[src/rtl/jk_bank_arbiter_if.sv]
// Command/status bundle between two JK command sources and the bank arbiter.
// The master side issues req/op/idx; the slave side returns acks and bank state.
interface jk_bank_arbiter_if #(
  parameter int N    = 8,
  parameter int IDXW = 3
);
  logic            req0;
  logic [1:0]      op0;
  logic [IDXW-1:0] idx0;
  logic            ack0;
  logic            req1;
  logic [1:0]      op1;
  logic [IDXW-1:0] idx1;
  logic            ack1;
  logic [N-1:0]    q;
  logic [N-1:0]    qnot;
  logic            busy;
  logic            err;
  logic            last_grant;

  modport master (
    output req0, op0, idx0, req1, op1, idx1,
    input  ack0, ack1, q, qnot, busy, err, last_grant
  );

  modport slave (
    input  req0, op0, idx0, req1, op1, idx1,
    output ack0, ack1, q, qnot, busy, err, last_grant
  );
endinterface

[src/rtl/jk_bank_arbiter.sv]
// Round-robin arbiter sharing a bank of N JK cells between two requesters.
// IDLE samples requests, GRANT acks the winner, APPLY drives j/k into one cell.
module jk_bank_arbiter #(
  parameter int N    = 8,
  parameter int IDXW = 3
) (
  input  logic         clk,
  input  logic         reset,
  jk_bank_arbiter_if.slave bus
);
  typedef enum logic [1:0] {IDLE = 2'd0, GRANT = 2'd1, APPLY = 2'd2} state_t;

  localparam logic [IDXW:0] NLIM = (IDXW+1)'(N);

  state_t          state, state_next;
  logic            take, winner, oor;
  logic            last_grant, ack0, ack1, err;
  logic [1:0]      op_sel, op_l;
  logic [IDXW-1:0] idx_sel, idx_l;
  logic [N-1:0]    q, q_next, j, k;

  always_comb begin
    state_next = state;
    take       = (state == IDLE) && (bus.req0 || bus.req1);
    // Contested: favour whoever did not win last; otherwise the lone requester.
    winner     = (bus.req0 && bus.req1) ? ~last_grant : bus.req1;
    op_sel     = winner ? bus.op1  : bus.op0;
    idx_sel    = winner ? bus.idx1 : bus.idx0;
    oor        = {1'b0, idx_sel} >= NLIM;
    case (state)
      IDLE:    if (take) state_next = GRANT;
      GRANT:   state_next = APPLY;
      APPLY:   state_next = IDLE;
      default: state_next = IDLE;
    endcase
  end

  // Only the addressed cell sees the latched op; an out-of-range index matches none.
  always_comb begin
    j = '0;
    k = '0;
    for (int i = 0; i < N; i++) begin
      if (state == APPLY && idx_l == IDXW'(i)) begin
        j[i] = op_l[1];
        k[i] = op_l[0];
      end
    end
    q_next = (j & ~q) | (~k & q);
  end

  always_ff @(posedge clk or negedge reset) begin
    if (!reset) begin
      state      <= IDLE;
      last_grant <= 1'b1;
      ack0       <= 1'b0;
      ack1       <= 1'b0;
      err        <= 1'b0;
      q          <= '0;
    end else begin
      state <= state_next;
      ack0  <= take & ~winner;
      ack1  <= take & winner;
      err   <= take & oor;
      q     <= q_next;
      if (take) last_grant <= winner;
    end
  end

  always_ff @(posedge clk) begin
    if (take) begin
      op_l  <= op_sel;
      idx_l <= idx_sel;
    end
  end

  assign bus.ack0       = ack0;
  assign bus.ack1       = ack1;
  assign bus.err        = err;
  assign bus.last_grant = last_grant;
  assign bus.q          = q;
  assign bus.qnot       = ~q;
  assign bus.busy       = (state != IDLE);
endmodule

[src/flat_wrapper.sv]
// flat-port wrapper written by rule: the top's interface ports become plain ports
module jk_bank_arbiter_flat 
#(
  parameter int N    = 8,
  parameter int IDXW = 3
)
  (clk, reset, bus_req0, bus_op0, bus_idx0, bus_req1, bus_op1, bus_idx1, bus_ack0, bus_ack1, bus_q, bus_qnot, bus_busy, bus_err, bus_last_grant);
  jk_bank_arbiter_if #(.N(N), .IDXW(IDXW)) bus_i ();
  input  logic clk;
  input  logic reset;
  input wire logic [$bits(bus_i.req0)-1:0] bus_req0;
  input wire logic [$bits(bus_i.op0)-1:0] bus_op0;
  input wire logic [$bits(bus_i.idx0)-1:0] bus_idx0;
  input wire logic [$bits(bus_i.req1)-1:0] bus_req1;
  input wire logic [$bits(bus_i.op1)-1:0] bus_op1;
  input wire logic [$bits(bus_i.idx1)-1:0] bus_idx1;
  output wire logic [$bits(bus_i.ack0)-1:0] bus_ack0;
  output wire logic [$bits(bus_i.ack1)-1:0] bus_ack1;
  output wire logic [$bits(bus_i.q)-1:0] bus_q;
  output wire logic [$bits(bus_i.qnot)-1:0] bus_qnot;
  output wire logic [$bits(bus_i.busy)-1:0] bus_busy;
  output wire logic [$bits(bus_i.err)-1:0] bus_err;
  output wire logic [$bits(bus_i.last_grant)-1:0] bus_last_grant;
  assign bus_i.req0 = bus_req0;
  assign bus_i.op0 = bus_op0;
  assign bus_i.idx0 = bus_idx0;
  assign bus_i.req1 = bus_req1;
  assign bus_i.op1 = bus_op1;
  assign bus_i.idx1 = bus_idx1;
  assign bus_ack0 = bus_i.ack0;
  assign bus_ack1 = bus_i.ack1;
  assign bus_q = bus_i.q;
  assign bus_qnot = bus_i.qnot;
  assign bus_busy = bus_i.busy;
  assign bus_err = bus_i.err;
  assign bus_last_grant = bus_i.last_grant;
  jk_bank_arbiter #(.N(N), .IDXW(IDXW)) u_core (.clk(clk), .reset(reset), .bus(bus_i));
endmodule
[config.mk]
export PLATFORM = ihp-sg13g2
export DESIGN_NAME = jk_bank_arbiter_flat
export DESIGN_NICKNAME = d
export VERILOG_FILES = /design/src/rtl/jk_bank_arbiter_if.sv /design/src/rtl/jk_bank_arbiter.sv /design/src/flat_wrapper.sv
export SDC_FILE = /design/constraint.sdc
export NUM_CORES = 1
export LEC_CHECK = 0
export ABC_CLOCK_PERIOD_IN_PS = 900
export BUFFER_PORTS_ARGS = -buffer_cell sg13g2_buf_2
export CAP_MARGIN = 5
export CORE_AREA = 18 18 81 84
export CTS_CLUSTER_SIZE = 5
export DETAILED_ROUTE_END_ITERATION = 6
export DIE_AREA = 0 0 99 102
export PLACE_DENSITY = 0.74
export SKIP_LAST_GASP = 1
export SLEW_MARGIN = 20
export SYNTH_ARGS = -nofsm -noshare
export SYNTH_HDL_FRONTEND = slang
export SYNTH_SLANG_ARGS = --single-unit
export TNS_END_PERCENT = 30
[constraint.sdc]
create_clock -name clk -period 0.9 [get_ports clk]
set_clock_uncertainty 0.1 [all_clocks]
set_input_delay 0.09 -clock clk [delete_from_list [all_inputs] [get_ports clk]]
set_output_delay 0.09 -clock clk [all_outputs]
set_load 0.01 [all_outputs]
; ---- Word-level counts from Yosys, hierarchy flattened
; Cells that the tools add are included.
[totals]
output_inout_bits = 21
elab_cells = 61
inputBits = 14
register_bits = 18
[classes]
mux = 21
bitwise_logic = 9
n_reduce_logical = 14
eq_ne = 10
[ops]
columns = operator, count
row1 = $mux 1, 17
row2 = $and 8x8->8, 2
row3 = $not 8->8, 2
row4 = $eq 3x3->1 const B, 4
row5 = $logic_and 1x1->1, 10
row6 = $or 8x8->8, 1
row7 = $eq 3x2->1 const B, 2
row8 = $mux 2, 2
row9 = $pmux 2 s2, 1
row10 = $eq 3x1->1 const B, 1
row11 = $logic_not 3->1, 1
row12 = $mux 3, 1
row13 = $and 1x1->1, 2
row14 = $eq 2x1->1 const B, 1
row15 = $eq 2x2->1 const B, 1
row16 = $logic_not 2->1, 1
row17 = $ne 2x1->1 const B, 1
row18 = $not 1->1, 2
row19 = $reduce_bool 2->1, 1
row20 = $logic_or 1x1->1, 1

; ---- Logic depth before layout (Yosys ltp)
; Gate-level depths: netlist (run 1).
[logic_depth]
word_depth = 6
ltp_mapped = 4
mapped_depth_nobuf = 4

; ---- Worst setup path before layout (run 1)
; Ideal clock, no wire load.
[synth_timing]
kind = register -> register
from = register u_core.idx_l[2]
to = register u_core.q[4] (netlist: u_core.bus.q[4])
path_stages_with_launch = 5
required_ps = 673
slack_ps = 61
setup_time_ps = 127
synth_period_minus_slack_ps = 839
arrival_ps = 612
path_cell_list = dfrbpq_1 -> nand3b_1 -> buf_4 -> or4_1 -> o21ai_1
[synth_via]
elab_chain_len = 6
[synth_rtl]
columns = element, line
row1 = start: declaration, jk_bank_arbiter.sv:19  ; logic [IDXW-1:0] idx_sel, idx_l;
row2 = start signal: assignment, jk_bank_arbiter.sv:72  ; idx_l <= idx_sel;
row3 = $eq 3x3->1 (*), jk_bank_arbiter.sv:43  ; if (state == APPLY && idx_l == IDXW'(i)) begin
row4 = $logic_and 1x1->1 (*), jk_bank_arbiter.sv:43
row5 = $mux 1, jk_bank_arbiter.sv:43
row6 = $not 8->8, jk_bank_arbiter.sv:48  ; q_next = (j & ~q) | (~k & q);
row7 = $and 8x8->8, jk_bank_arbiter.sv:48
row8 = $or 8x8->8 (*), jk_bank_arbiter.sv:48
row9 = named net u_core.q_next[4], jk_bank_arbiter.sv:20  ; logic [N-1:0] q, q_next, j, k;
row10 = end signal: assignment, jk_bank_arbiter.sv:64  ; q <= q_next;
row11 = end: declaration, jk_bank_arbiter.sv:20
; The timed path passes the listed nets; every way through them passes the cells marked *.
; A chain may end at the register's enable or synchronous reset.

; ---- Worst setup path after layout (run 1)
[layout_timing]
from = register u_core.state[1]
to = register u_core.q[4] (netlist: u_core.bus.q[4])
[layout_via]
elab_chain_len = 6
[layout_rtl]
columns = element, line
row1 = start: declaration, jk_bank_arbiter.sv:15  ; state_t state, state_next;
row2 = start signal: assignment, jk_bank_arbiter.sv:60  ; state <= state_next;
row3 = $eq 2x2->1 (*), jk_bank_arbiter.sv:43
row4 = $logic_and 1x1->1 (*), jk_bank_arbiter.sv:43
row5 = $mux 1, jk_bank_arbiter.sv:43
row6 = $not 8->8, jk_bank_arbiter.sv:48
row7 = $and 8x8->8, jk_bank_arbiter.sv:48
row8 = $or 8x8->8 (*), jk_bank_arbiter.sv:48
row9 = named net u_core.q_next[4], jk_bank_arbiter.sv:20
; Marked as above.

==> impl_metrics.toml, run 1 <==
[clock_tree]
numCtsBuffers = 5
clock-sinks = 18
cts_tree = "built"
cts_buffer_depth = 2
clk_transition_reported_paths_ns = 0.06
htree_levels = 2
root_buffer = "buf_2"
insertion_delay_ns = 0.19

[logic_synthesis]
synth_top_area_share_pct = 51.38
syn_avg_cell_area_sq_um = 16.66
synth_area_leader_cell = "dfrbpq_1"
syn_area_sq_um = 1716
dominantRegCellSynth = "dfrbpq_1"
synth_cells = 103
yosys-top-cells-area = "dfrbpq_1 (51%), inv_1 (5.4%), a221oi_1 (4.2%)"
ys_types = 29
synthTopCellsByCount = "dfrbpq_1 (18), inv_1 (17), o21ai_1 (7), and2_1 (6), nor4_1 (6)"
seq_area_frac_synth_pct = 51.38
synth-seq-cells = 18
ys_warn_count = 1
yosysMostFrequentCell = "dfrbpq_1"

[sta]
drv_fanout = 0
slew_violations = 0
rsz0062_at_grt = "yes"
fin_crit_sh_pct = 96.79
hold_viol_final = 0
relSlewSlack_pct = 91.66
final-setup-viol-count = 0
tightest_slew_ns = 0.2091
setup_ws_ns = 0.02888
fin_crit_ns = 0.8711
fmax_mhz = 1148

[place]
place_congestion = 0.5133
io_buffers = 33
hpwl_mm = 2.758
place_ws_ns = -0.005809

[global_routing]
grt_max_degree = 9
grt-ovfl-total = 0
grt_usage_pct = 5.215
grt_pass1_wl_mm = 5.752
grt_pass1_vias = 921
antenna_found_initial = 0

[worst_setup_path]
worst_ep_arrival_time_ns = 0.83
max_stage_delay_ns = 0.22
path_delay_family = "simple AND/OR/NAND/NOR gates"
crit_buf_inv = 1
path_class = "flip-flop to flip-flop"
worst-path-max-fanout = 7
crit_path_start_kind = "flip-flop"
cp_cell_sequence = "nand3b_1, buf_4, or4_1, o21ai_1"
endpoint_kind = "flip-flop"
required_ns = 0.86
slowest_stage = "dfrbpq_2"

[die]
io_pins = 35
die_h_microns = 102
die_w_microns = 99
tap_cells = 0
rows = 17
start_util_pct = 42.81
core_sq_um = 4010
die_area_sq_um = 10100

[routing]
vias_per_cell = 5.698
first_pass_iters = 4
drc = 0
vias = 906
drt_iter0_drc = 51
routed_wl_mm = 3.512
ant_nets = 0
wl_per_cell_microns = 22.09

[power]
p_per_area_nw_per_um2 = 1470
ir_worst_vdd_mv = 7.815
p_leak_nw = 114.3

[min_path]
min_path_type = "input pin to async pin"

[cells_and_area]
nFillCells = 241
nets = 173
utilization_pct = 57.51
syn_to_final_growth_pct = 34.36
antenna_cells = 0
drive_above_1_share_pct = 37.74

[flow_run]
maxCapViolations = 0

[run_status]
outcome = "complete, no violations"
## layout make-up
| type | count | area [sq um] | share of cell area [%] |
|---|---|---|---|
| multi-input cells | 63 | 751.2 | 32.57 |
| repair buffers | 47 | 459.0 | 19.91 |
| inverters | 18 | 107.1 | 4.642 |
| clock inverters | 2 | 10.89 | 0.4721 |
| flip-flops and latches | 18 | 889.1 | 38.55 |
| tie cells | 6 | 43.55 | 1.888 |
| clock buffers | 5 | 45.36 | 1.967 |
## report_power, final
part	switching [mW]	internal (mW)
logic	0.668	0.619
registers	0.215	1.60
clock network	0.173	0.117
total	1.06	2.33
## cell families (layout without fill, tap and decap cells)
kind of cell           count (synthesis)  in the layout  share of synthesized area [%]
DFF                                   18             18                          51.38
buffers and inverters                 20             72                          7.083
other                                  2              6                         0.8458
AOI/OAI and AO/OA                     21             21                          13.84
and+or+nand+nor                       39             39                          23.68
muxes                                  3              3                          3.172
## flip-flops by register name, summed over array words and instances (netlist names)
signal	cells
u_core.state	2
u_core.bus.ack1	1
u_core.idx_l	3
u_core.bus.ack0	1
u_core.op_l	2
u_core.bus.q	8
u_core.bus.last_grant	1
## through the flow
step | instance area, sq um | setup TNS [ns] | instances | total power [mW] | hold WS [ns]
2_1_floorplan | 1745 | 0 | 107 | 2.443 | 0.08701
3_3_place_gp | 2079 | 0 | 145 | 2.926 | 0.1741
3_5_place_dp | 2079 | -0.005809 | 145 | 2.973 | 0.1724
4_1_cts | 2224 | -0.04268 | 158 | 3.280 | 0.01302
5_1_grt | 2306 | -0.1538 | 159 | 3.635 | 0.003519
6_report | 2306 | 0 | 159 | 3.391 | 0.01602
## worst register-to-register path, delay by kind of cell (launching register included)
| family | cells | stage delay [ns] |
|---|---|---|
| and+or+nand+nor | 2 | 0.28 |
| buffers and inverters | 1 | 0.11 |
| DFF | 1 | 0.22 |
| AOI/OAI and AO/OA | 1 | 0.04 |
## metal layers
| layer | GRT usage (%) | routed length (microns) | up-vias |
|---|---|---|---|
| Metal4 | 0 | 102 | 0 |
| Metal5 | 0 | 0 | - |
| Metal3 | 8.250 | 1577 | 21 |
| Metal1 | - | - | 482 |
| Metal2 | 13.07 | 1832 | 403 |
## path summary, 6_finish.rpt
path / slack (ns) / depth (start not counted) / end / start
min in group clk: 0.03 / 3 / u_core.bus.ack1$_DFF_PN0_ / bus_req1
max in group asynchronous: 0.48 / 2 / u_core.bus.q[4]$_DFF_PN0_ / reset
worst max-delay path: 0.03 / 4 / u_core.bus.q[4]$_DFF_PN0_ / u_core.state[1]$_DFFE_PN0P_
worst max register to register: 0.03 / 4 / u_core.bus.q[4]$_DFF_PN0_ / u_core.state[1]$_DFFE_PN0P_
worst min-delay path: 0.02 / 1 / u_core.state[1]$_DFFE_PN0P_ / reset
worst min register to register: 0.21 / 1 / u_core.state[1]$_DFFE_PN0P_ / u_core.state[0]$_DFFE_PN0P_
## layout by cell type (no fill, tap or decap), types with 3 or more instances in the layout
master | Yosys | routed
a21o_1 | 3 | 3
a221oi_1 | 5 | 5
a22oi_1 | 5 | 5
and2_1 | 6 | 6
buf_1 | 1 | 5
buf_2 | 0 | 41
dfrbpq_1 | 18 | 14
dfrbpq_2 | 0 | 4
dlygate4sd3_1 | 0 | 5
inv_1 | 17 | 17
mux2_1 | 3 | 3
nand2b_2 | 0 | 3
nand4_1 | 5 | 5
nor2b_1 | 4 | 3
nor4_1 | 6 | 3
nor4_2 | 1 | 4
o21ai_1 | 7 | 7
tiehi | 1 | 5
## what timing repair did
action / 4_1_cts / 5_1_grt
setup endpoints to repair: 5 / 12
setup buffers: 1 / 1
hold endpoints to repair: 5 / 0
hold buffers: 5 / 0
resized for setup: 0 / 16
pin swaps: 0 / 4
No activity file was read; power rests on OpenSTA's default activity.
==> run 2, diff against run 1 <==
Settings changed: ABC_CLOCK_PERIOD_IN_PS 900 to 800.
Clock period 0.9 ns to 0.8 ns, I/O delays scaled along.
==> impl_metrics.toml, run 2 (synthesis results as in run 1) <==
[routing]
ant_nets = 0
wl_metal2_mm = 2.128
vias = 947
metal4WireLength_microns = 44
drt_iter0_drc = 64
drc = 0
vias_per_cell = 5.381
highest_layer = "Metal4"
routed_wl_mm = 3.739
first_pass_iters = 4
wl_metal3_mm = 1.566
wl_per_cell_microns = 21.24

[worst_setup_path]
regToRegSetupSlack_ns = -0.1
worst-path-max-fanout = 7
r2r.worst_path.cells = 4
crit_path_start_kind = "flip-flop"
worst_ep_arrival_time_ns = 0.85
rr_endpoint = "u_core.bus.q[4]$_DFF_PN0_"
endpoint_kind = "flip-flop"
critPathLaunch = "u_core.state[0]$_DFFE_PN0P_"
path_class = "flip-flop to flip-flop"
required_ns = 0.75
endpoint = "u_core.bus.q[4]$_DFF_PN0_"
timing.rr.start = "u_core.state[0]$_DFFE_PN0P_"

[die]
die_area_sq_um = 10100
tap_cells = 0
core_sq_um = 4010
start_util_pct = 42.81
die_w_microns = 99
io_pins = 35
rows = 17
die_h_microns = 102

[sta]
fin_crit_sh_pct = 112.1
relSlewSlack_pct = 91.65
fmax_mhz = 1115
rsz0062_at_grt = "yes"
tightest_slew_ns = 0.2093
hold_viol_final = 0
drv_fanout = 0
slew_violations = 0
setup_ws_ns = -0.09712
final-setup-viol-count = 16
fin_crit_ns = 0.8971
finalSetupTns_ns = -0.8240
hold_slack_ns = 0.02724

[global_routing]
antenna_found_initial = 0
grt-ovfl-total = 0
grt_usage_pct = 5.590
grt_max_degree = 9
grt_pass1_vias = 990
grt_pass1_wl_mm = 6.170

[clock_tree]
cts_tree = "built"
clk_transition_reported_paths_ns = 0.05
insertion_delay_ns = 0.19
clock-sinks = 18
numCtsBuffers = 5
root_buffer = "buf_2"
cts_buffer_depth = 2
htree_levels = 2

[place]
place_congestion = 0.5017
io_buffers = 33
hpwl_mm = 2.975

[cells_and_area]
syn_to_final_growth_pct = 42.49
biggestRegsByFlops = "u_core.bus.q: 8 flops, u_core.idx_l: 3 flops"
nets = 189
largest_reg_flops = 8
antenna_cells = 0
final_common_cell = "buf_2"
layout_common_cells = "buf_2 (41), buf_1 (20), inv_1 (17)"
regMostFlops = "u_core.bus.q"
drive_above_1_share_pct = 35.23

[min_path]
worstHoldStart = "bus_req1"
min_path_type = "input pin to flip-flop"

[power]
p_leak_nw = 110.2
ir_worst_vdd_mv = 22.73
p_per_area_nw_per_um2 = 1643
p_total_mw = 4.019

[flow_run]
maxCapViolations = 0

[run_status]
outcome = "finished, violations left"
violations = "negative setup slack"
[run 2: cell types whose count changed in the layout (fill, tap and decap cells not counted), sizes merged]
| cell | delta |
|---|---|
| buf | +17 |
[run 2: stage by stage]
| stage | instances | instance area [sq um] | utilization [%] | setup slack [ns] |
|---|---|---|---|---|
| floorplan | 107 | 1751 | - | -0.01715 |
| global route | 176 | 2446 | 61.00 | -0.1415 |
| global placement | 157 | 2199 | 54.84 | -0.04665 |
| detailed placement | 157 | 2199 | 54.84 | -0.06572 |
| finish | 176 | 2446 | 61.00 | -0.09712 |
| CTS | 174 | 2400 | 59.86 | -0.06885 |
[run 2: report_power, final]
part / internal (mW) / total (mW) / switching (mW)
sequential: 1.80 / 2.04 / 0.233
clock: 0.146 / 0.341 / 0.195
combinational: 0.823 / 1.64 / 0.820
total: 2.77 / 4.02 / 1.25
[run 2: critical path, cell delays in order, from the launching register on]
cell	delay [ns]
dfrbpq_2	0.21
nand3b_1	0.12
buf_4	0.11
or4_1	0.18
o21ai_1	0.04
[run 2: area by class of cell]
| type | instances | area (sq um) |
|---|---|---|
| inverter | 18 | 103.4 |
| tie | 6 | 43.55 |
| clock buffer | 6 | 52.62 |
| sequential | 18 | 890.9 |
| timing repair buffer | 63 | 598.8 |
| clock inverter | 2 | 10.89 |
| multi-input combinational | 63 | 745.7 |
| fill | 224 | 1564 |
[run 2: repair_timing]
action                     CTS  global route
setup buffers                4             2
setup endpoints to repair   14            19
hold buffers                 5             0
resized for setup            7             5
hold endpoints to repair     5             0
pin swaps                    3             5
[run 2: how the worst min path moves through the flow]
stage | cells past startpoint | endpoint | slack, ns
5_1_grt | 1 | u_core.state[0]$_DFFE_PN0P_ | 0.03
6_report | 3 | u_core.bus.ack1$_DFF_PN0_ | 0.03
2_1_floorplan | 0 | u_core.bus.ack0$_DFF_PN0_ | 0.08
4_1_cts | 3 | u_core.bus.ack1$_DFF_PN0_ | 0.02
3_5_place_dp | 3 | u_core.op_l[1]$_DFFE_PP_ | 0.16
3_3_place_gp | 3 | u_core.idx_l[2]$_DFFE_PP_ | 0.16
[run 2: metal layers]
layer   vias up  global-route usage (%)
Metal5        -                       0
Metal4        0                 0.09403
Metal3       16                   8.138
Metal2      413                   14.81
Metal1      518                       -
==> run 3, diff against run 2 <==
Settings changed: REMOVE_ABC_BUFFERS set to 1.
==> impl_metrics.toml, run 3 (synthesis results as in run 1) <==
[run_status]
outcome = "finished, violations left"
violations = "negative setup slack"

[worst_setup_path]
worst_ep_arrival_time_ns = 0.88
crit_path_start_kind = "flip-flop"
crit_buf_inv = 3
slowest_stage = "dfrbpq_2"
path_delay_family = "buffers and inverters"
path_class = "flip-flop to flip-flop"
regToRegSetupSlack_ns = -0.11
endpoint_kind = "flip-flop"
max_stage_delay_ns = 0.20
required_ns = 0.77
worst-path-max-fanout = 3
cp_cell_sequence = "buf_4, nor2_2, buf_1, nand2_2, inv_2, mux2_1"

[place]
place_ws_ns = -0.07410
place_congestion = 0.5358
hpwl_mm = 2.857
place_inst = 159
io_buffers = 33

[routing]
routed_wl_mm = 3.662
drc = 0
ant_nets = 0
drt_iter0_drc = 81
vias_per_cell = 5.309
wl_per_cell_microns = 20.93
first_pass_iters = 4
vias = 929

[power]
ir_worst_vdd_mv = 7.861
pwr-share-seq_pct = 50.6
switching_power_mw = 1.224
p_sw_share_pct = 30.72
p_int_mw = 2.761
p_leak_nw = 110.1
p_comb_share_pct = 41.4
p_per_area_nw_per_um2 = 1631
p_clk_share_pct = 8.1
p_total_mw = 3.985

[sta]
hold_viol_final = 0
setup_ws_ns = -0.1119
fin_crit_ns = 0.9119
finalSetupTns_ns = -1.405
relSlewSlack_pct = 91.75
fin_crit_sh_pct = 114.0
final-setup-viol-count = 17
drv_fanout = 0
tightest_slew_ns = 0.2069
slew_violations = 0
rsz0062_at_grt = "yes"
fmax_mhz = 1097

[cells_and_area]
largest_reg_flops = 8
regArea_sq_um = 887.2
drive_above_1_share_pct = 35.43
final_common_cell = "buf_2"
layout_common_cells = "buf_2 (43), inv_1 (17), buf_1 (15), dfrbpq_1 (15), o21ai_1 (7)"
regMostFlops = "u_core.bus.q"
multi_input_area_sq_um = 734.8
nFillCells = 224
final_cells = 175
biggestRegsByFlops = "u_core.bus.q: 8 flops, u_core.idx_l: 3 flops"
syn_to_final_growth_pct = 42.39
nets = 189
antenna_cells = 0

[clock_tree]
clk_transition_reported_paths_ns = 0.05
htree_levels = 2
insertion_delay_ns = 0.18
root_buffer = "buf_2"
cts_tree = "built"
cts_buffer_depth = 2
clock-sinks = 18
numCtsBuffers = 5

[global_routing]
grt_pass1_vias = 974
grt-ovfl-total = 0
grt_max_degree = 9
antenna_found_initial = 0
grt_usage_pct = 5.330
grt_pass1_wl_mm = 5.904

[die]
core_sq_um = 4010
io_pins = 35
die_h_microns = 102
tap_cells = 0
start_util_pct = 42.81
die_area_sq_um = 10100
die_w_microns = 99
rows = 17

[min_path]
min_path_type = "input pin to async pin"

[flow_run]
maxCapViolations = 0
==> run 3: final timing paths <==
check | start | endpoint | cells after the start
hold / removal | reset | u_core.bus.q[4]$_DFF_PN0_ | 1
setup reg to reg | u_core.state[1]$_DFFE_PN0P_ | u_core.bus.last_grant$_DFFE_PN1P_ | 6
min in group clk | bus_req1 | u_core.state[0]$_DFFE_PN0P_ | 4
max in group asynchronous | reset | u_core.bus.last_grant$_DFFE_PN1P_ | 2
hold reg to reg | u_core.bus.q[6]$_DFF_PN0_ | u_core.bus.q[6]$_DFF_PN0_ | 2
setup / recovery | u_core.state[1]$_DFFE_PN0P_ | u_core.bus.last_grant$_DFFE_PN1P_ | 6
==> run 3: metrics by stage <==
stage | area (sq um) | hold slack [ns] | util [%]
6_report | 2444 | 0.02938 | 60.95
2_1_floorplan | 1724 | 0.07701 | -
4_1_cts | 2404 | 0.02099 | 59.95
5_1_grt | 2444 | 0.01627 | 60.95
3_5_place_dp | 2219 | 0.1645 | 55.34
3_3_place_gp | 2219 | 0.1618 | 55.34
==> run 3: power groups by stage <==
| stage | clock [mW] | combinational (mW) | sequential, mW |
|---|---|---|---|
| CTS | 0.335 | 1.59 | 2.00 |
| global route | 0.375 | 1.83 | 2.06 |
| detailed placement | 0 | 1.52 | 2.01 |
| floorplan | 0 | 0.689 | 2.04 |
| finish | 0.322 | 1.65 | 2.02 |
| global placement | 0 | 1.48 | 2.00 |
==> run 3: worst register-to-register path, stage delays in order (launching register included) <==
cell and delay, ns:
dfrbpq_2 0.20, buf_4 0.08, nor2_2 0.07, buf_1 0.09
nand2_2 0.06, inv_2 0.04, mux2_1 0.16
==> run 3: cell type report <==
class	instances	area share (%)
tie	6	1.782
clock buffer	5	1.856
multi-input combinational	63	30.07
inverter	18	4.232
sequential	18	36.30
timing repair buffer	63	25.32
clock inverter	2	0.4454
==> run 3: repair_timing <==
item / 4_1_cts / 5_1_grt
gates resized for setup: 5 / 7
pin swaps: 2 / 6
endpoints found under the setup margin: 16 / 18
hold buffers: 6 / 0
endpoints found under the hold margin: 6 / 0
setup buffers: 3 / 0
==> run 3: routing by layer <==
metal | global-route usage (%) | share of wire, % | vias to the layer above | wire (microns)
Metal3 | 8.287 | 43 | 21 | 1574
Metal5 | 0 | 0.027 | - | 1
Metal4 | 0 | 3.4 | 2 | 123
Metal2 | 13.54 | 54 | 395 | 1962
Metal1 | - | - | 511 | -
